This design was run with modified .lib files in place of the original ASAP7 PDK's. Gate delays, capacitances and power were changed (see the excerpt below), so these are not the results of the original ASAP7. The PDK's .lef, .gds and wire RC files are unchanged.

[src/rtl/syn_exec_ctrl.sv]
// rtl/syn_exec_ctrl.sv - CPU execution controller: run/pause/step/halt, breakpoint stop, saturating stats
module syn_exec_ctrl #(
    parameter int CntWidth = 32,
    parameter int AutoRun  = 0
) (
    input  logic                clk,
    input  logic                rst_n,
    input  logic                run,
    input  logic                pause,
    input  logic                step,
    input  logic                clr_stats,
    input  logic                bp_en,
    input  logic [31:0]         bp_addr,
    input  logic [31:0]         pc_dbg,
    input  logic                cpu_halt,
    input  logic                cpu_jumped,
    input  logic                cpu_is_branch,
    input  logic                cpu_branched,
    output logic                cpu_en,
    output logic [1:0]          state,
    output logic                bp_hit,
    output logic [CntWidth-1:0] cyc_cnt,
    output logic [CntWidth-1:0] jmp_cnt,
    output logic [CntWidth-1:0] br_cnt,
    output logic [CntWidth-1:0] brt_cnt
);

    typedef enum logic [1:0] {
        ST_PAUSED = 2'd0,
        ST_RUN    = 2'd1,
        ST_STEP   = 2'd2,
        ST_HALTED = 2'd3
    } state_e;

    localparam state_e              RstState = (AutoRun != 0) ? ST_RUN : ST_PAUSED;
    localparam logic [CntWidth-1:0] CntMax   = '1;

    state_e              state_q, state_d;
    logic                bp_hit_q, bp_hit_d;
    logic                skip_bp_q, skip_bp_d;
    logic [CntWidth-1:0] cyc_q, cyc_d, jmp_q, jmp_d, br_q, br_d, brt_q, brt_d;
    logic                bp_block;
    logic                exec;

    function automatic logic [CntWidth-1:0] sat_inc(input logic [CntWidth-1:0] v, input logic inc);
        sat_inc = (inc && (v != CntMax)) ? v + 1'b1 : v;
    endfunction

    // rst_n gating keeps the CPU stopped during reset even when AutoRun parks us in RUN
    always_comb begin
        bp_block = bp_en && (pc_dbg == bp_addr) && !skip_bp_q && (state_q == ST_RUN);
        cpu_en   = rst_n && ((state_q == ST_STEP) || ((state_q == ST_RUN) && !bp_block));
        exec     = cpu_en && !cpu_halt;
    end

    always_comb begin
        state_d   = state_q;
        bp_hit_d  = bp_hit_q;
        skip_bp_d = skip_bp_q;
        unique case (state_q)
            ST_PAUSED: begin
                if (cpu_halt) begin
                    state_d = ST_HALTED;
                end else if (pause) begin
                    state_d = ST_PAUSED;
                end else if (step || run) begin
                    state_d   = step ? ST_STEP : ST_RUN;
                    bp_hit_d  = 1'b0;
                    skip_bp_d = 1'b1;
                end
            end
            ST_RUN: begin
                if (cpu_halt) begin
                    state_d = ST_HALTED;
                end else if (pause) begin
                    state_d = ST_PAUSED;
                end else if (bp_block) begin
                    state_d  = ST_PAUSED;
                    bp_hit_d = 1'b1;
                end
            end
            ST_STEP:   state_d = cpu_halt ? ST_HALTED : ST_PAUSED;
            ST_HALTED: state_d = ST_HALTED;
            default:   state_d = ST_HALTED;
        endcase
        // skip_bp only survives until the resumed instruction has actually been issued
        if (state_q != ST_PAUSED && cpu_en) begin
            skip_bp_d = 1'b0;
        end
    end

    always_comb begin
        cyc_d = sat_inc(cyc_q, exec);
        jmp_d = sat_inc(jmp_q, exec && cpu_jumped);
        br_d  = sat_inc(br_q,  exec && cpu_is_branch);
        brt_d = sat_inc(brt_q, exec && cpu_branched);
        if (clr_stats) begin
            cyc_d = '0;
            jmp_d = '0;
            br_d  = '0;
            brt_d = '0;
        end
    end

    always_ff @(posedge clk or negedge rst_n) begin
        if (!rst_n) begin
            state_q   <= RstState;
            bp_hit_q  <= 1'b0;
            skip_bp_q <= 1'b1;
            cyc_q     <= '0;
            jmp_q     <= '0;
            br_q      <= '0;
            brt_q     <= '0;
        end else begin
            state_q   <= state_d;
            bp_hit_q  <= bp_hit_d;
            skip_bp_q <= skip_bp_d;
            cyc_q     <= cyc_d;
            jmp_q     <= jmp_d;
            br_q      <= br_d;
            brt_q     <= brt_d;
        end
    end

    assign state   = state_q;
    assign bp_hit  = bp_hit_q;
    assign cyc_cnt = cyc_q;
    assign jmp_cnt = jmp_q;
    assign br_cnt  = br_q;
    assign brt_cnt = brt_q;

endmodule

[config.mk]
export PLATFORM = asap7
export DESIGN_NAME = syn_exec_ctrl
export DESIGN_NICKNAME = d
export VERILOG_FILES = /design/src/rtl/syn_exec_ctrl.sv
export SDC_FILE = /design/constraint.sdc
export NUM_CORES = 1
export LEC_CHECK = 0
export BUFFER_PORTS_ARGS = -buffer_cell BUFx2_ASAP7_75t_R
export CAP_MARGIN = 30
export CORE_MARGIN = 1
export CORE_UTILIZATION = 35
export CORNER = WC
export CTS_CLUSTER_DIAMETER = 15
export DETAILED_ROUTE_END_ITERATION = 7
export GPL_ROUTABILITY_DRIVEN = 0
export PLACE_DENSITY_LB_ADDON = 0.25
export SETUP_SLACK_MARGIN = 20.0
export SLEW_MARGIN = 10
export SYNTH_ARGS = -nofsm -noshare
export SYNTH_HDL_FRONTEND = slang
export SYNTH_SLANG_ARGS = --single-unit
export WC_NLDM_LIB_FILES = /design/modified/asap7sc7p5t_AO_RVT_SS_nldm_211120.lib /design/modified/asap7sc7p5t_INVBUF_RVT_SS_nldm_220122.lib /design/modified/asap7sc7p5t_OA_RVT_SS_nldm_211120.lib /design/modified/asap7sc7p5t_SIMPLE_RVT_SS_nldm_211120.lib /design/modified/asap7sc7p5t_SEQ_RVT_SS_nldm_220123.lib
[constraint.sdc]
# times in ps, capacitances in fF
create_clock -name clk -period 640 [get_ports clk]
set_input_delay 128 -clock clk [delete_from_list [all_inputs] [get_ports clk]]
set_output_delay 128 -clock clk [all_outputs]
set_load 2 [all_outputs]
[asap7_excerpts/config.mk]
# From asap7/config.mk (excerpt)
# The design's config.mk overrides what is set with ?=.
export DONT_USE_CELLS          = *x1p*_ASAP7* *xp*_ASAP7*
export DONT_USE_CELLS          += SDF* ICG*
export PLACE_DENSITY ?= 0.60
export MIN_ROUTING_LAYER       ?= M2
export MIN_CLK_ROUTING_LAYER   ?= M4
export MAX_ROUTING_LAYER       ?= M7
[asap7_excerpts/tech.lef]
# From asap7/lef/asap7_tech_1x_201209.lef (excerpt)
LAYER M2
  TYPE ROUTING ;
  DIRECTION HORIZONTAL ;
  WIDTH 0.018 ;
  PITCH 0.045 0.036 ;
END M2
LAYER M3
  TYPE ROUTING ;
  DIRECTION VERTICAL ;
  PITCH 0.036 ;
  WIDTH 0.018 ;
END M3
LAYER M4
  TYPE ROUTING ;
  DIRECTION HORIZONTAL ;
  PITCH 0.048 ;
  WIDTH 0.024 ;
END M4
LAYER M5
  TYPE ROUTING ;
  DIRECTION VERTICAL ;
  PITCH 0.048 ;
  WIDTH 0.024 ;
END M5
LAYER M6
  TYPE ROUTING ;
  DIRECTION HORIZONTAL ;
  PITCH 0.064 ;
  WIDTH 0.032 ;
END M6
LAYER M7
  TYPE ROUTING ;
  DIRECTION VERTICAL ;
  PITCH 0.064 ;
  WIDTH 0.032 ;
  TYPE ROUTING ;
  DIRECTION VERTICAL ;
END M7
# From asap7/lef/asap7sc7p5t_28_R_1x_220121a.lef (excerpt)
SITE asap7sc7p5t
  CLASS CORE ;
  SIZE 0.054 BY 0.270 ;
END asap7sc7p5t
[asap7_excerpts/setRC.tcl]
# From asap7/setRC.tcl (excerpt)
# Resistance in kohm and capacitance in fF, per um of wire. Final timing uses extracted values instead.
set_layer_rc -layer M2 -resistance 4.62311E-02 -capacitance 1.84542E-01
set_layer_rc -layer M3 -resistance 3.63251E-02 -capacitance 1.53955E-01
set_layer_rc -layer M4 -resistance 2.03083E-02 -capacitance 1.89434E-01
set_layer_rc -layer M5 -resistance 1.93005E-02 -capacitance 1.71593E-01
set_layer_rc -layer M6 -resistance 1.18619E-02 -capacitance 1.76146E-01
set_layer_rc -layer M7 -resistance 1.25311E-02 -capacitance 1.47030E-01
set_wire_rc -signal -resistance 3.23151E-02 -capacitance 1.73323E-01
set_wire_rc -clock -resistance 5.13971E-02 -capacitance 1.44549E-01
[asap7_excerpts/modified/cells.lib]
/* Modified .lib (not the original ASAP7 values) */
/* An excerpt, not the whole library; the values are the modified ones that the flow read. Cells:
   for some kinds of gate, the type with the most total area after synthesis of the first run. It
   also covers part of the worst setup path after layout of the first run. Delay tables are given
   for some arcs of that path, cut to the rows and columns near its slews and loads. Where several
   tables fit an arc's edges, the slowest sets its delay; tables that set no delay on this path are
   left out. The other tables are samples, cut to their first index points. Units and nominal
   conditions, the same in each file, are given once. Everything else is left out. */
/* /design/modified/asap7sc7p5t_AO_RVT_SS_nldm_211120.lib (modified) */
library (asap7sc7p5t_AO_RVT_SS_nldm_211120) {
  delay_model : table_lookup;
  capacitive_load_unit (1,ff);
  leakage_power_unit : "1pW";
  time_unit : "1ps";
  voltage_unit : "1V";
  nom_voltage : 0.63;
  lu_table_template (delay_template_7x7_x1) {
    variable_1 : input_net_transition;
    variable_2 : total_output_net_capacitance;
  }
  power_lut_template (power_template_7x7_x1) {
    variable_1 : input_transition_time;
    variable_2 : total_output_net_capacitance;
  }
  cell (AO21x1_ASAP7_75t_R) {
    area : 0.08748;
    leakage_power () {
      value : 1116.9;
    }
    pin (Y) {
      direction : output;
      function : "(A1 * A2) + (B)";
      timing () {
        related_pin : "A1";
        timing_sense : positive_unate;
        timing_type : combinational;
        cell_rise (delay_template_7x7_x1) {
          index_1 ("5, 10, 20");
          index_2 ("0.72, 1.44");
          values ( \
            "20.6055, 24.9903", \
            "21.66, 26.0473", \
            "23.6994, 28.0581" \
          );
        }
      }
      internal_power () {
        related_pin : "B";
        when : "(!A1 * !A2)";
        rise_power (power_template_7x7_x1) {
          index_1 ("5, 10, 20");
          index_2 ("0.72, 1.44, 2.88");
          values ( \
            "0.0800904, 0.0827177, 0.0847256", \
            "0.0777704, 0.0804994, 0.0826971", \
            "0.073505, 0.0759196, 0.0786537" \
          );
        }
      }
    }
    pin (A1) {
      direction : input;
      capacitance : 0.658568;
    }
    pin (A2) {
      direction : input;
      capacitance : 0.676163;
    }
    pin (B) {
      direction : input;
      capacitance : 0.6773;
    }
  }
}
/* /design/modified/asap7sc7p5t_INVBUF_RVT_SS_nldm_220122.lib (modified) */
library (asap7sc7p5t_INVBUF_RVT_SS_nldm_211120) {
  lu_table_template (delay_template_7x7_x1) {
    variable_1 : input_net_transition;
    variable_2 : total_output_net_capacitance;
  }
  power_lut_template (power_template_7x7_x1) {
    variable_1 : input_transition_time;
    variable_2 : total_output_net_capacitance;
  }
  cell (BUFx2_ASAP7_75t_R) {
    area : 0.0729;
    leakage_power () {
      value : 1565.3;
    }
    pin (Y) {
      direction : output;
      function : "A";
      timing () {
        related_pin : "A";
        timing_sense : positive_unate;
        timing_type : combinational;
        cell_fall (delay_template_7x7_x1) {
          index_1 ("5, 10, 20, 40");
          index_2 ("1.44, 2.88");
          values ( \
            "27.4133, 32.0139", \
            "29.0488, 33.6347", \
            "32.6288, 37.2309", \
            "39.5893, 44.199" \
          );
        }
      }
    }
    pin (A) {
      direction : input;
      capacitance : 0.54702;
    }
  }
  cell (INVx1_ASAP7_75t_R) {
    area : 0.04374;
    leakage_power () {
      value : 417.223;
    }
    pin (Y) {
      direction : output;
      function : "!A";
      timing () {
        related_pin : "A";
        timing_sense : negative_unate;
        timing_type : combinational;
        cell_rise (delay_template_7x7_x1) {
          index_1 ("5, 10, 20");
          index_2 ("0.72, 1.44, 2.88");
          values ( \
            "6.7565, 9.94384, 16.2375", \
            "7.95974, 11.1691, 17.4699", \
            "10.3428, 13.6196, 19.9346" \
          );
        }
      }
      internal_power () {
        related_pin : "A";
        rise_power (power_template_7x7_x1) {
          index_1 ("5, 10");
          index_2 ("0.72, 1.44, 2.88");
          values ( \
            "0.057527, 0.0584151, 0.0590464", \
            "0.0558826, 0.0571484, 0.0578926" \
          );
        }
      }
    }
    pin (A) {
      direction : input;
      capacitance : 0.897087;
    }
  }
}
/* /design/modified/asap7sc7p5t_OA_RVT_SS_nldm_211120.lib (modified) */
library (asap7sc7p5t_OA_RVT_SS_nldm_211120) {
  lu_table_template (delay_template_7x7_x1) {
    variable_1 : input_net_transition;
    variable_2 : total_output_net_capacitance;
  }
  cell (OA211x2_ASAP7_75t_R) {
    area : 0.11664;
    leakage_power () {
      value : 1459.07;
    }
    pin (Y) {
      direction : output;
      function : "(A1 * B * C) + (A2 * B * C)";
    }
    pin (A1) {
      direction : input;
      capacitance : 0.49777;
    }
    pin (A2) {
      direction : input;
      capacitance : 0.529543;
    }
    pin (B) {
      direction : input;
      capacitance : 0.401436;
    }
    pin (C) {
      direction : input;
      capacitance : 0.412672;
    }
  }
  cell (OA21x2_ASAP7_75t_R) {
    area : 0.10206;
    pin (Y) {
      direction : output;
      function : "(A1 * B) + (A2 * B)";
      timing () {
        related_pin : "A1";
        timing_sense : positive_unate;
        timing_type : combinational;
        cell_fall (delay_template_7x7_x1) {
          index_1 ("10, 20, 40, 80");
          index_2 ("1.44, 2.88");
          values ( \
            "29.6982, 33.8786", \
            "31.5113, 35.7041", \
            "35.2609, 39.4261", \
            "41.3486, 45.75" \
          );
        }
      }
      timing () {
        related_pin : "A2";
        timing_sense : positive_unate;
        timing_type : combinational;
        cell_fall (delay_template_7x7_x1) {
          index_1 ("10, 20, 40");
          index_2 ("2.88, 5.76");
          values ( \
            "33.8165, 40.6808", \
            "35.9817, 42.8411", \
            "40.8602, 47.5302" \
          );
        }
      }
    }
    pin (A1) {
      direction : input;
      capacitance : 0.564306;
    }
    pin (A2) {
      direction : input;
      capacitance : 0.597216;
    }
    pin (B) {
      direction : input;
      capacitance : 0.584769;
    }
  }
}
/* /design/modified/asap7sc7p5t_SIMPLE_RVT_SS_nldm_211120.lib (modified) */
library (asap7sc7p5t_SIMPLE_RVT_SS_nldm_211120) {
  lu_table_template (delay_template_7x7_x1) {
    variable_1 : input_net_transition;
    variable_2 : total_output_net_capacitance;
  }
  cell (AND3x1_ASAP7_75t_R) {
    area : 0.08748;
    leakage_power () {
      value : 1100.69;
    }
    pin (Y) {
      direction : output;
      function : "(A * B * C)";
      timing () {
        related_pin : "A";
        timing_sense : positive_unate;
        timing_type : combinational;
        cell_rise (delay_template_7x7_x1) {
          index_1 ("5, 10");
          index_2 ("0.72, 1.44");
          values ( \
            "36.2466, 42.8403", \
            "37.6148, 44.1697" \
          );
        }
      }
    }
    pin (A) {
      direction : input;
      capacitance : 0.839462;
    }
    pin (B) {
      direction : input;
      capacitance : 0.782033;
    }
    pin (C) {
      direction : input;
      capacitance : 0.780825;
    }
  }
  cell (NAND2x1_ASAP7_75t_R) {
    area : 0.08748;
    leakage_power () {
      value : 683.333;
    }
    pin (Y) {
      direction : output;
      function : "(!A) + (!B)";
      timing () {
        related_pin : "A";
        timing_sense : negative_unate;
        timing_type : combinational;
        cell_rise (delay_template_7x7_x1) {
          index_1 ("5, 10, 20");
          index_2 ("0.72, 1.44");
          values ( \
            "13.2847, 17.497", \
            "14.7439, 18.9924", \
            "17.8835, 22.1063" \
          );
        }
      }
    }
    pin (A) {
      direction : input;
      capacitance : 1.06363;
    }
    pin (B) {
      direction : input;
      capacitance : 1.06311;
    }
  }
  cell (NOR2x1_ASAP7_75t_R) {
    area : 0.08748;
    leakage_power () {
      value : 1082.02;
    }
    pin (Y) {
      direction : output;
      function : "(!A * !B)";
      timing () {
        related_pin : "A";
        timing_sense : negative_unate;
        timing_type : combinational;
        cell_rise (delay_template_7x7_x1) {
          index_1 ("5, 10");
          index_2 ("0.72, 1.44");
          values ( \
            "8.92461, 11.9007", \
            "9.96915, 12.9673" \
          );
        }
      }
    }
    pin (A) {
      direction : input;
      capacitance : 1.01542;
    }
    pin (B) {
      direction : input;
      capacitance : 1.03211;
    }
  }
  cell (OR4x1_ASAP7_75t_R) {
    area : 0.10206;
    leakage_power () {
      value : 650.759;
    }
    pin (Y) {
      direction : output;
      function : "(A) + (B) + (C) + (D)";
    }
    pin (A) {
      direction : input;
      capacitance : 0.648166;
    }
    pin (B) {
      direction : input;
      capacitance : 0.59656;
    }
    pin (C) {
      direction : input;
      capacitance : 0.591848;
    }
    pin (D) {
      direction : input;
      capacitance : 0.614187;
    }
  }
  cell (OR5x1_ASAP7_75t_R) {
    area : 0.11664;
    pin (Y) {
      direction : output;
      function : "(A) + (B) + (C) + (D) + (E)";
      timing () {
        related_pin : "B";
        timing_sense : positive_unate;
        timing_type : combinational;
        cell_fall (delay_template_7x7_x1) {
          index_1 ("20, 40");
          index_2 ("1.44, 2.88, 5.76");
          values ( \
            "63.6455, 73.3693, 89.1184", \
            "66.8471, 76.5574, 92.2844" \
          );
        }
      }
    }
    pin (A) {
      direction : input;
      capacitance : 0.565178;
    }
    pin (B) {
      direction : input;
      capacitance : 0.508645;
    }
    pin (C) {
      direction : input;
      capacitance : 0.506837;
    }
    pin (D) {
      direction : input;
      capacitance : 0.508335;
    }
    pin (E) {
      direction : input;
      capacitance : 0.551854;
    }
  }
  cell (TIEHIx1_ASAP7_75t_R) {
    area : 0.04374;
    leakage_power () {
      value : 0.789964;
    }
    pin (H) {
      direction : output;
      function : "1";
    }
  }
  cell (XOR2x2_ASAP7_75t_R) {
    area : 0.16038;
    leakage_power () {
      value : 3061.12;
    }
    pin (Y) {
      direction : output;
      function : "(A * !B) + (!A * B)";
      timing () {
        related_pin : "B";
        timing_sense : positive_unate;
        timing_type : combinational;
        when : "!A";
        cell_fall (delay_template_7x7_x1) {
          index_1 ("10, 20");
          index_2 ("1.44, 2.88");
          values ( \
            "45.1368, 51.2044", \
            "47.7331, 53.8017" \
          );
        }
      }
    }
    pin (A) {
      direction : input;
      capacitance : 1.26241;
    }
    pin (B) {
      direction : input;
      capacitance : 1.34272;
    }
  }
}
/* /design/modified/asap7sc7p5t_SEQ_RVT_SS_nldm_220123.lib (modified) */
library (asap7sc7p5t_SEQ_RVT_SS_nldm_220123) {
  lu_table_template (delay_template_7x7) {
    variable_1 : input_net_transition;
    variable_2 : total_output_net_capacitance;
  }
  power_lut_template (passive_power_template_7x1) {
    variable_1 : input_transition_time;
  }
  cell (DFFASRHQNx1_ASAP7_75t_R) {
    area : 0.37908;
    leakage_power () {
      value : 2282.5;
    }
    pin (QN) {
      direction : output;
      function : "IQN";
      timing () {
        related_pin : "CLK";
        timing_sense : non_unate;
        timing_type : rising_edge;
        cell_rise (delay_template_7x7) {
          index_1 ("5, 10");
          index_2 ("0.72, 1.44");
          values ( \
            "61.8371, 68.5044", \
            "63.3475, 70.0269" \
          );
        }
      }
    }
    pin (CLK) {
      direction : input;
      capacitance : 0.464361;
      internal_power () {
        when : "(!D * !RESETN * !SETN * !QN)";
        rise_power (passive_power_template_7x1) {
          index_1 ("5, 10, 20");
          values ( \
            "0.133729, 0.132738, 0.13117" \
          );
        }
      }
    }
    pin (D) {
      direction : input;
      capacitance : 0.564758;
    }
    pin (RESETN) {
      direction : input;
      capacitance : 0.753307;
    }
    pin (SETN) {
      direction : input;
      capacitance : 1.09826;
    }
    ff (IQN,IQNN) {
      clear : "!SETN";
      clocked_on : "CLK";
      next_state : "!D";
      preset : "!RESETN";
    }
  }
}
Results with the modified .lib:
* The excerpt's cells in the synthesized netlist of the first run
Instances and area:
- DFFASRHQNx1 | count 132, area of all instances 50.039 µm²
- AO21x1 | count 90, area of all instances 7.873 µm²
- INVx1 | count 166, area of all instances 7.261 µm²
- AND3x1 | count 60, area of all instances 5.249 µm²
- OR4x1 | count 44, area of all instances 4.491 µm²
- OA211x2 | count 37, area of all instances 4.316 µm²
- NOR2x1 | count 44, area of all instances 3.849 µm²
- NAND2x1 | count 41, area of all instances 3.587 µm²
- XOR2x2 | count 20, area of all instances 3.208 µm²
- BUFx2 | count 38, area of all instances 2.770 µm²
- OA21x2 | count 16, area of all instances 1.633 µm²
- OR5x1 | count 14, area of all instances 1.633 µm²
- TIEHIx1 | count 1, area of all instances 0.044 µm²
- types not in the excerpt (24) | count 200, area of all instances 23.853 µm²
- all cells | count 903, area of all instances 119.804 µm²

* Cell delays on the worst setup path of the routed design of the first run
With extracted wires. A load is pins plus wire; the timer also models wire resistance, so a delay can differ from the table's value at that load.
Start of the path: path type input to output, input arrival 128.0 ps
Arc by arc:
- BUFx2 | timing arc A -> Y, edges fall -> fall, wire delay to the input 0.1 ps, input slew 0.2 ps, load 1.56 fF, arc delay 26.2 ps, arrival at the output 154.2 ps
- XOR2x2 | timing arc B -> Y, edges fall -> fall, wire delay to the input 0.2 ps, input slew 15.4 ps, load 0.65 fF, arc delay 43.2 ps, arrival at the output 197.6 ps
- OR4x1 | timing arc D -> Y, edges fall -> fall, wire delay to the input 0.0 ps, input slew 15.9 ps, load 0.72 fF, arc delay 51.3 ps, arrival at the output 249.0 ps
- OR5x1 | timing arc A -> Y, edges fall -> fall, wire delay to the input 0.1 ps, input slew 19.1 ps, load 0.91 fF, arc delay 54.4 ps, arrival at the output 303.4 ps
- OR5x1 | timing arc B -> Y, edges fall -> fall, wire delay to the input 0.1 ps, input slew 24.2 ps, load 1.61 fF, arc delay 65.4 ps, arrival at the output 368.9 ps
- OA21x2 | timing arc A2 -> Y, edges fall -> fall, wire delay to the input 0.2 ps, input slew 31.5 ps, load 4.16 fF, arc delay 41.6 ps, arrival at the output 410.7 ps
- OA21x2 | timing arc A1 -> Y, edges fall -> fall, wire delay to the input 0.4 ps, input slew 25.8 ps, load 2.28 fF, arc delay 34.9 ps, arrival at the output 446.0 ps
- BUFx2 | timing arc A -> Y, edges fall -> fall, wire delay to the input 0.2 ps, input slew 17.7 ps, load 2.44 fF, arc delay 34.9 ps, arrival at the output 481.1 ps
At the end point: arrival time 481.4 ps, required time 512.0 ps, slack 30.6 ps

Results with the modified .lib:
==> results.cfg, run 1 <==
[outcome]
status = finished, final reports clean

[route]
drt_wl_total_mm = 2.98
drt_iter0_drc = 165
drt-wirelength-per-cell_um = 2.10
vias = 9834
wl_m3_mm = 1.40
wl_m2_mm = 1.13
wl_m4_um = 367
drc = 0
via_per_inst = 6.91
ant_nets = 0
dr.max_layer_used = M5
first_pass_iters = 3

[sta]
max_freq_mhz = 1640
setup_tns_ps = 0
max_slew_margin_pct = 31.2
finalClockSkew_ps = 9.01
rsz0062_at_grt = yes
slew_viol_final = 0
period_share_pct = 95.2
period_needed_ps = 609
tightestPinTransition_ps = 220
finalHoldViolCount = 0
setup_viol = 0

[clocking]
cts_tree = done
clk_latency_ps = 129
cts_made_buffers = 17
root_buffer = BUFx4
cts.clk_slew.worst_paths_ps = 22
h-tree-depth = 4
clock-sinks = 132
cts_buffer_depth = 2

[flow_run]
maxCapViolations = 0

[floorplanning]
coreArea_um2 = 339
start_util_pct = 35.3
io_pins = 207
die_h_um = 20.5
dieArea_um2 = 420
die_w_um = 20.5
rows = 68

[layout]
nets = 1349
area_growth_pct = 26.9
final_util_pct = 44.8
drive_gt1_share_pct = 32.3
n_fill_cell = 1834
diodes = 0

[pwr]
power.density_nw_per_um2 = 1980
ir_worst_vdd_uv = 1370
swShare_pct = 39.6
power_uw = 300
clockPowerShare_pct = 62.0
p_switching_uw = 119
power_frac_comb_pct = 15.2
leakage_nw = 1250
pwr-share-seq_pct = 22.8
p_int_uw = 180

[global_route]
grt_pass1_vias = 9258
overflow = 0
grt_pass1_wl_mm = 4.65
grt_usage_pct = 8.64
grt_max_degree = 61

[worst_setup_path]
critPathSlowestCell = OR5x1
ff2ff_path_depth = 9
cp_data_arrival_time_ps = 481
end_kind = primary output
start_kind = input pin
path_delay_family = simple AND/OR/NAND/NOR gates
critPathLaunch = bp_addr[28]
r2r_setup_slack_ps = 33
path_cells = BUFx2 > XOR2x2 > OR4x1 > OR5x1 > OR5x1 > OA21x2 > OA21x2 > BUFx2
required_ps = 512
crit_type = input pin to primary output
crit_fanout = 6
r2r_start = cyc_cnt[8]$_DFFE_PN0P_
slowest_delay_ps = 65
critical_path_buf_inv_count = 2
r2r-end = cyc_cnt[1]$_DFFE_PN0P_

[yosys]
synthesis.area_um2 = 120
yosysSeqAreaShare_pct = 41.8
ys.flop_type = DFFASRHQNx1
yosysUniqueCellTypes = 37
syn_avg_cell_area_um2 = 0.133
synth_top_cell_by_area = DFFASRHQNx1
post-synth-top-count-cell = INVx1
synth_commonest_cells = INVx1 (166), DFFASRHQNx1 (132), AO21x1 (90), AND3x1 (60)
yosysWarnings = 1
ys_ff_latch = 132
syn_inst = 903
async_reset_ff_share_pct = 100
synth_area_leaders = DFFASRHQNx1 (42%), AO21x1 (6.6%), INVx1 (6.1%), AND3x1 (4.4%), OR4x1 (3.7%)
netlist.area_leader.share_pct = 41.8

[hold_path]
hold_path_class = input pin to async pin

[placed_design]
dp_hpwl_mm = 2.26
portBuffers = 206
==> cells by family after synthesis <==
kind of cell           count (synthesis)  synth area share, %
buffers and inverters                213                 9.30
AO/OA/AOI/OAI                        212                 19.9
other                                  1               0.0365
XOR/XNOR                              22                 2.95
AND/OR/NAND/NOR                      323                 26.0
flip-flops                           132                 41.8
==> through the flow <==
step	std cells	hold slack, ps	cell area [um^2]	worst slack [ps]
2_1_floorplan	1034	69.9	126	11.0
3_3_place_gp	1385	73.0	146	7.22
3_5_place_dp	1385	73.6	146	2.76
4_1_cts	1417	2.79	152	24.5
5_1_grt	1423	22.6	152	15.2
6_report	1423	28.2	152	30.6
==> power by group through the flow <==
| stage | combinational (mW) | sequential [mW] | clock, mW |
|---|---|---|---|
| 2_1_floorplan | 0.0296 | 0.0696 | 0 |
| 3_3_place_gp | 0.0453 | 0.0702 | 0 |
| 3_5_place_dp | 0.0454 | 0.0702 | 0 |
| 4_1_cts | 0.0455 | 0.0686 | 0.189 |
| 5_1_grt | 0.0483 | 0.0686 | 0.195 |
| 6_report | 0.0455 | 0.0685 | 0.186 |
==> worst max-delay path by stage <==
stage / to / cells past startpoint
final: cpu_en / 8
after global routing: cpu_en / 7
after CTS: cyc_cnt[1]$_DFFE_PN0P_ / 9
after detailed placement: brt_cnt[26]$_DFFE_PN0P_ / 10
after global placement: brt_cnt[7]$_DFFE_PN0P_ / 10
after floorplan: cyc_cnt[22]$_DFFE_PN0P_ / 10
==> area by class of cell <==
cell class / instances / area, um^2 / share of cell area (%)
Clock inverter: 8 / 0.467 / 0.307
Tap cell: 136 / 3.97 / 2.61
Inverter: 166 / 7.29 / 4.80
Tie cell: 132 / 5.77 / 3.80
Sequential cell: 132 / 50.0 / 32.9
Clock buffer: 24 / 5.03 / 3.31
Timing Repair Buffer: 268 / 20.8 / 13.7
Multi-Input combinational cell: 557 / 58.7 / 38.6
==> timing repair <==
item	CTS	global route
hold endpoints to repair	0	1
resized for setup	0	1
setup endpoints to repair	0	7
hold buffers	0	1
setup buffers	0	5
==> flip-flops by register name (all words and copies together) (netlist names) <==
register	cells
bp_hit	1
brt_cnt	32
jmp_cnt	32
state	2
skip_bp_q	1
cyc_cnt	32
br_cnt	32
==> cells in the final DEF, fill, tap and decap left out, types with 16 or more instances in the layout <==
cell	instances
DFFASRHQNx1	132
BUFx10	20
AND5x1	17
NAND2x1	41
TIEHIx1	132
AO21x1	89
INVx1	168
OA211x2	37
BUFx2	246
AND3x1	60
AND4x1	18
NOR2x1	44
XOR2x2	20
OR4x1	44
AOI21x1	24
OA21x2	16
OR3x1	39
==> metal layers <==
metal / up-vias / global-route usage (%)
M1: 3736 / -
M2: 5421 / 19.3
M3: 592 / 16.7
M4: 85 / 4.47
M5: 0 / 2.05
M6: 0 / 0
M7: - / 0
(Power assumes the default switching activity.)
==> inputs of run 2 (changes only) <==
CTS_BUF_LIST = BUFx16f_ASAP7_75t_R   (was default)
Results with the modified .lib:
==> run 2 against run 1 <==
Sequential share of layout area is 0.37 points lower. Critical path depth stayed put. Maximum frequency is 0.67% higher. Largest power group unchanged. Sequential power is 0.6% higher. Highest routed layer unchanged. Sequential cell count stayed put. Critical path type is now flop to flop.
==> results.cfg, run 2 (synthesized netlist as in run 1, its figures left out) <==
[outcome]
status = finished, final reports clean

[global_route]
overflow = 0
grt_usage_pct = 8.71
grt_max_degree = 61
grt_pass1_wl_mm = 4.67
grt_pass1_vias = 9298

[route]
vias = 9819
wl_m3_mm = 1.40
drt-wirelength-per-cell_um = 2.10
drc = 0
first_pass_iters = 4
ant_nets = 0
drt_wl_total_mm = 2.99
wl_m4_um = 363
drt_iter0_drc = 164
wl_m2_mm = 1.14
via_per_inst = 6.91

[floorplanning]
io_pins = 207
die_h_um = 20.5
rows = 68
start_util_pct = 35.3
die_w_um = 20.5
dieArea_um2 = 420
coreArea_um2 = 339

[pwr]
power_frac_comb_pct = 12.9
swShare_pct = 37.3
p_switching_uw = 131
clockPowerShare_pct = 67.4
ir_worst_vdd_uv = 1960
pwr-share-seq_pct = 19.6
p_int_uw = 219
leakage_nw = 1290
power.density_nw_per_um2 = 2280

[layout]
diodes = 0
final_area_um2 = 154
layout_common_cells = BUFx2 (244), INVx1 (168), DFFASRHQNx1 (132), TIEHIx1 (132), AO21x1 (89)
area_growth_pct = 28.3
nets = 1347
layout_commonest_cell = BUFx2
drive_gt1_share_pct = 32.2

[sta]
period_share_pct = 94.6
setup_ws_ps = 34.7
slew_viol_final = 0
tightestPinTransition_ps = 219
finalHoldViolCount = 0
max_freq_mhz = 1650
finalClockSkew_ps = 8.10
rsz0062_at_grt = no
period_needed_ps = 605
setup_tns_ps = 0
max_slew_margin_pct = 31.7
setup_viol = 0

[worst_setup_path]
cp_data_arrival_time_ps = 664
path_cells = OR4x1 > NOR2x1 > AND5x1 > AND2x4 > AND5x1 > AND4x1 > AO21x1 > AND3x1
critPathSlowestCell = DFFASRHQNx1
critical_path_buf_inv_count = 0
crit_type = flop to flop
end_kind = flop
slowest_delay_ps = 94
required_ps = 699
path_delay_family = simple AND/OR/NAND/NOR gates
crit_fanout = 5
path_common_cell = AND5x1
start_kind = flop

[clocking]
cts_buffer_depth = 2
h-tree-depth = 4
clk_latency_ps = 86
root_buffer = BUFx16f
cts_made_buffers = 17
cts.clk_slew.worst_paths_ps = 17
hold_buffers = 0
cts_tree = done
clock-sinks = 132

[placed_design]
portBuffers = 206
postPlaceCellArea_um2 = 146
place_ws_ps = 2.76
dp_hpwl_mm = 2.26

[flow_run]
maxCapViolations = 0

[hold_path]
hold_path_class = input pin to async pin
[run 2: area by class of cell]
class	instances	area, um^2
fillers	1827	185
inverters	166	7.29
well taps	136	3.97
clock buffers	21	6.74
repair buffers	266	20.6
multi-input cells	557	58.7
clock inverters	11	0.642
flip-flops and latches	132	50.0
tie cells	132	5.77
[run 2: worst reg2reg max path, stage by stage, from the launching register on]
cell and delay, ps:
DFFASRHQNx1 94, OR4x1 72, NOR2x1 24, AND5x1 93, AND2x4 56, AND5x1 93, AND4x1 73, AO21x1 32
AND3x1 43
[run 2: metal layers]
layer  up-vias  global-route usage (%)  part of all wire (%)
M1        3732                       -                     -
M2        5399                    19.3                    38
M3         598                    16.9                    47
M4          90                    4.44                    12
M5           0                    2.17                   2.7
M6           0                       0                     0
M7           -                       0                     0
[run 2: worst paths after layout]
path | from | end | slack (ps) | cells past startpoint
worst min-delay path | rst_n | cyc_cnt[4]$_DFFE_PN0P_ | 50 | 1
max in group asynchronous | rst_n | skip_bp_q$_DFFE_PN1P_ | 362 | 2
min in group clk | bp_hit$_DFFE_PN0P_ | bp_hit$_DFFE_PN0P_ | 73 | 1
worst max-delay path | br_cnt[1]$_DFFE_PN0P_ | br_cnt[15]$_DFFE_PN0P_ | 35 | 8
worst max register to register | br_cnt[1]$_DFFE_PN0P_ | br_cnt[15]$_DFFE_PN0P_ | 35 | 8
worst min register to register | bp_hit$_DFFE_PN0P_ | bp_hit$_DFFE_PN0P_ | 73 | 1
[run 2: stage by stage]
stage / util, % / power, mW / hold WS [ps] / std cells
after detailed placement: 43.1 / 0.116 / 73.6 / 1385
after global placement: 43.1 / 0.116 / 73.0 / 1385
after floorplan: - / 0.0993 / 69.9 / 1034
after global routing: 45.3 / 0.364 / 48.4 / 1421
final: 45.3 / 0.351 / 49.6 / 1421
after CTS: 45.2 / 0.354 / 50.2 / 1417
[run 2: timing repair]
| action | in CTS | in global routing |
|---|---|---|
| setup endpoints to repair | 0 | 7 |
| setup buffers | 0 | 4 |
| gates resized for setup | 0 | 1 |
[run 2: power by group through the flow]
stage | Clock [mW] | Combinational, mW | Sequential, mW
CTS | 0.240 | 0.0455 | 0.0689
detailed placement | 0 | 0.0454 | 0.0702
global route | 0.247 | 0.0484 | 0.0689
floorplan | 0 | 0.0296 | 0.0696
global placement | 0 | 0.0453 | 0.0702
finish | 0.237 | 0.0455 | 0.0689
==> inputs of run 3 (changes only) <==
CORE_ASPECT_RATIO = 1.4   (was default)
CORE_UTILIZATION = 50   (was 35)
clock period = 590 ps   (was 640 ps; I/O delays follow)
Results with the modified .lib:
==> run 3 against run 2 <==
Total power rose by 1.6%. First-iteration DRC count is 55% higher. Sequential power rose by 8.4%. Die area fell by 27%. Critical endpoint is now cyc_cnt[22]$_DFFE_PN0P_.
==> results.cfg, run 3 (synthesized netlist as in run 1, its figures left out) <==
[layout]
layout_common_cells = BUFx2 (282), INVx1 (172), DFFASRHQNx1 (132), TIEHIx1 (132), AO21x1 (89)
drive_gt1_share_pct = 35.0
final_util_pct = 67.1
nets = 1393
final_area_um2 = 158
diodes = 0
area_growth_pct = 31.9
instances_no_fill = 1465
layout_commonest_cell = BUFx2

[worst_setup_path]
crit_fanout = 7
critical_path_buf_inv_count = 1
cp_data_arrival_time_ps = 626
slowest_delay_ps = 80
path_delay_family = simple AND/OR/NAND/NOR gates
crit_type = flop to flop
start_kind = flop
required_ps = 643
end_kind = flop
path_cells = OR4x1 > OR4x1 > OR3x1 > OR5x1 > OR3x1 > OA211x2 > BUFx6f > NAND3x2 > AND3x2
critPathSlowestCell = DFFASRHQNx1

[clocking]
root_buffer = BUFx16f
clk_latency_ps = 85
cts_tree = done
h-tree-depth = 4
cts.clk_slew.worst_paths_ps = 17
cts_made_buffers = 17
cts_buffer_depth = 2
clock-sinks = 132

[pwr]
power_uw = 357
power.density_nw_per_um2 = 2260
ir_worst_vdd_uv = 1900
leakage_nw = 1370

[route]
drc = 0
wl_m3_mm = 1.54
ant_nets = 0
drt-wirelength-per-cell_um = 2.00
via_per_inst = 6.94
drt_wl_total_mm = 2.92
vias = 10200
first_pass_iters = 4
drt_iter0_drc = 255
wl_m2_um = 952
wl_m4_um = 325

[global_route]
overflow = 0
busiest_layer = M3
grtUsagem2_pct = 22.9
m3_usage_pct = 24.6
m4_usage_pct = 4.43
grt_pass1_wl_mm = 4.53
grt_pass1_vias = 9553
grt_usage_pct = 11.4
grt_max_degree = 58

[sta]
max_freq_mhz = 1750
period_needed_ps = 573
finalClockSkew_ps = 7.70
finalHoldViolCount = 0
rsz0062_at_grt = yes
max_slew_margin_pct = 28.5
slew_viol_final = 0
setup_viol = 0
tightestPinTransition_ps = 229
period_share_pct = 97.1

[floorplanning]
start_util_pct = 50.9
rows = 67
die_w_um = 15.1
coreArea_um2 = 235
die_h_um = 20.3
dieArea_um2 = 306
io_pins = 207

[placed_design]
placedCellCount = 1405
dp_hpwl_mm = 2.16
portBuffers = 206
postPlaceCellArea_um2 = 149

[flow_run]
maxCapViolations = 0

[outcome]
status = finished, final reports clean

[hold_path]
hold_path_class = input pin to async pin
-- run 3: worst paths after layout --
| kind | endpoint | startpoint | slack (ps) | cells past startpoint |
|---|---|---|---|---|
| hold / removal | brt_cnt[31]$_DFFE_PN0P_ | rst_n | 55 | 1 |
| setup reg to reg | cyc_cnt[22]$_DFFE_PN0P_ | cyc_cnt[13]$_DFFE_PN0P_ | 17 | 9 |
| max in group asynchronous | skip_bp_q$_DFFE_PN1P_ | rst_n | 314 | 2 |
| setup / recovery | cyc_cnt[22]$_DFFE_PN0P_ | cyc_cnt[13]$_DFFE_PN0P_ | 17 | 9 |
| min in group clk | bp_hit$_DFFE_PN0P_ | bp_hit$_DFFE_PN0P_ | 73 | 1 |
| hold reg to reg | bp_hit$_DFFE_PN0P_ | bp_hit$_DFFE_PN0P_ | 73 | 1 |
-- run 3: area by class of cell --
type	count	area, um^2
clock inverter	14	0.729
multi-input combinational	557	60.0
fill	1346	77.4
timing repair buffer	312	24.6
inverter	166	7.29
clock buffer	18	5.77
sequential	132	50.0
tap	134	3.91
tie	132	5.77
-- run 3: per-stage QoR --
step | setup slack, ps | hold slack (ps) | setup TNS, ps
floorplan | -38.9 | 69.9 | -401
global placement | -7.28 | 73.5 | -189
detailed placement | -13.9 | 73.3 | -486
CTS | 20.4 | 55.0 | 0
global route | 12.4 | 53.9 | 0
finish | 17.2 | 55.3 | 0
-- run 3: power breakdown --
group | internal [mW] | switching, mW | total, mW
clock network | 0.129 | 0.102 | 0.231
registers | 0.0730 | 0.00159 | 0.0747
logic | 0.0150 | 0.0348 | 0.0509
-- run 3: what timing repair did --
item	in CTS	in global routing
setup buffers	4	21
setup endpoints to repair	3	36
hold buffers	0	0
cloned	0	3
gates resized for setup	1	6
pin swaps	2	18
-- run 3: worst reg2reg max path, delay by kind of cell (launching register included) --
kind	cells	stage delay (ps)
and+or+nand+nor	7	363
DFF	1	80
AOI/OAI and AO/OA	1	60
buffers and inverters	1	39
-- run 3: routing by layer --
metal / up-vias / share of wire (%)
M3: 672 / 53
M7: - / 0
M4: 103 / 11
M6: 0 / 0
M5: 0 / 3.5
M1: 3820 / -
M2: 5570 / 33
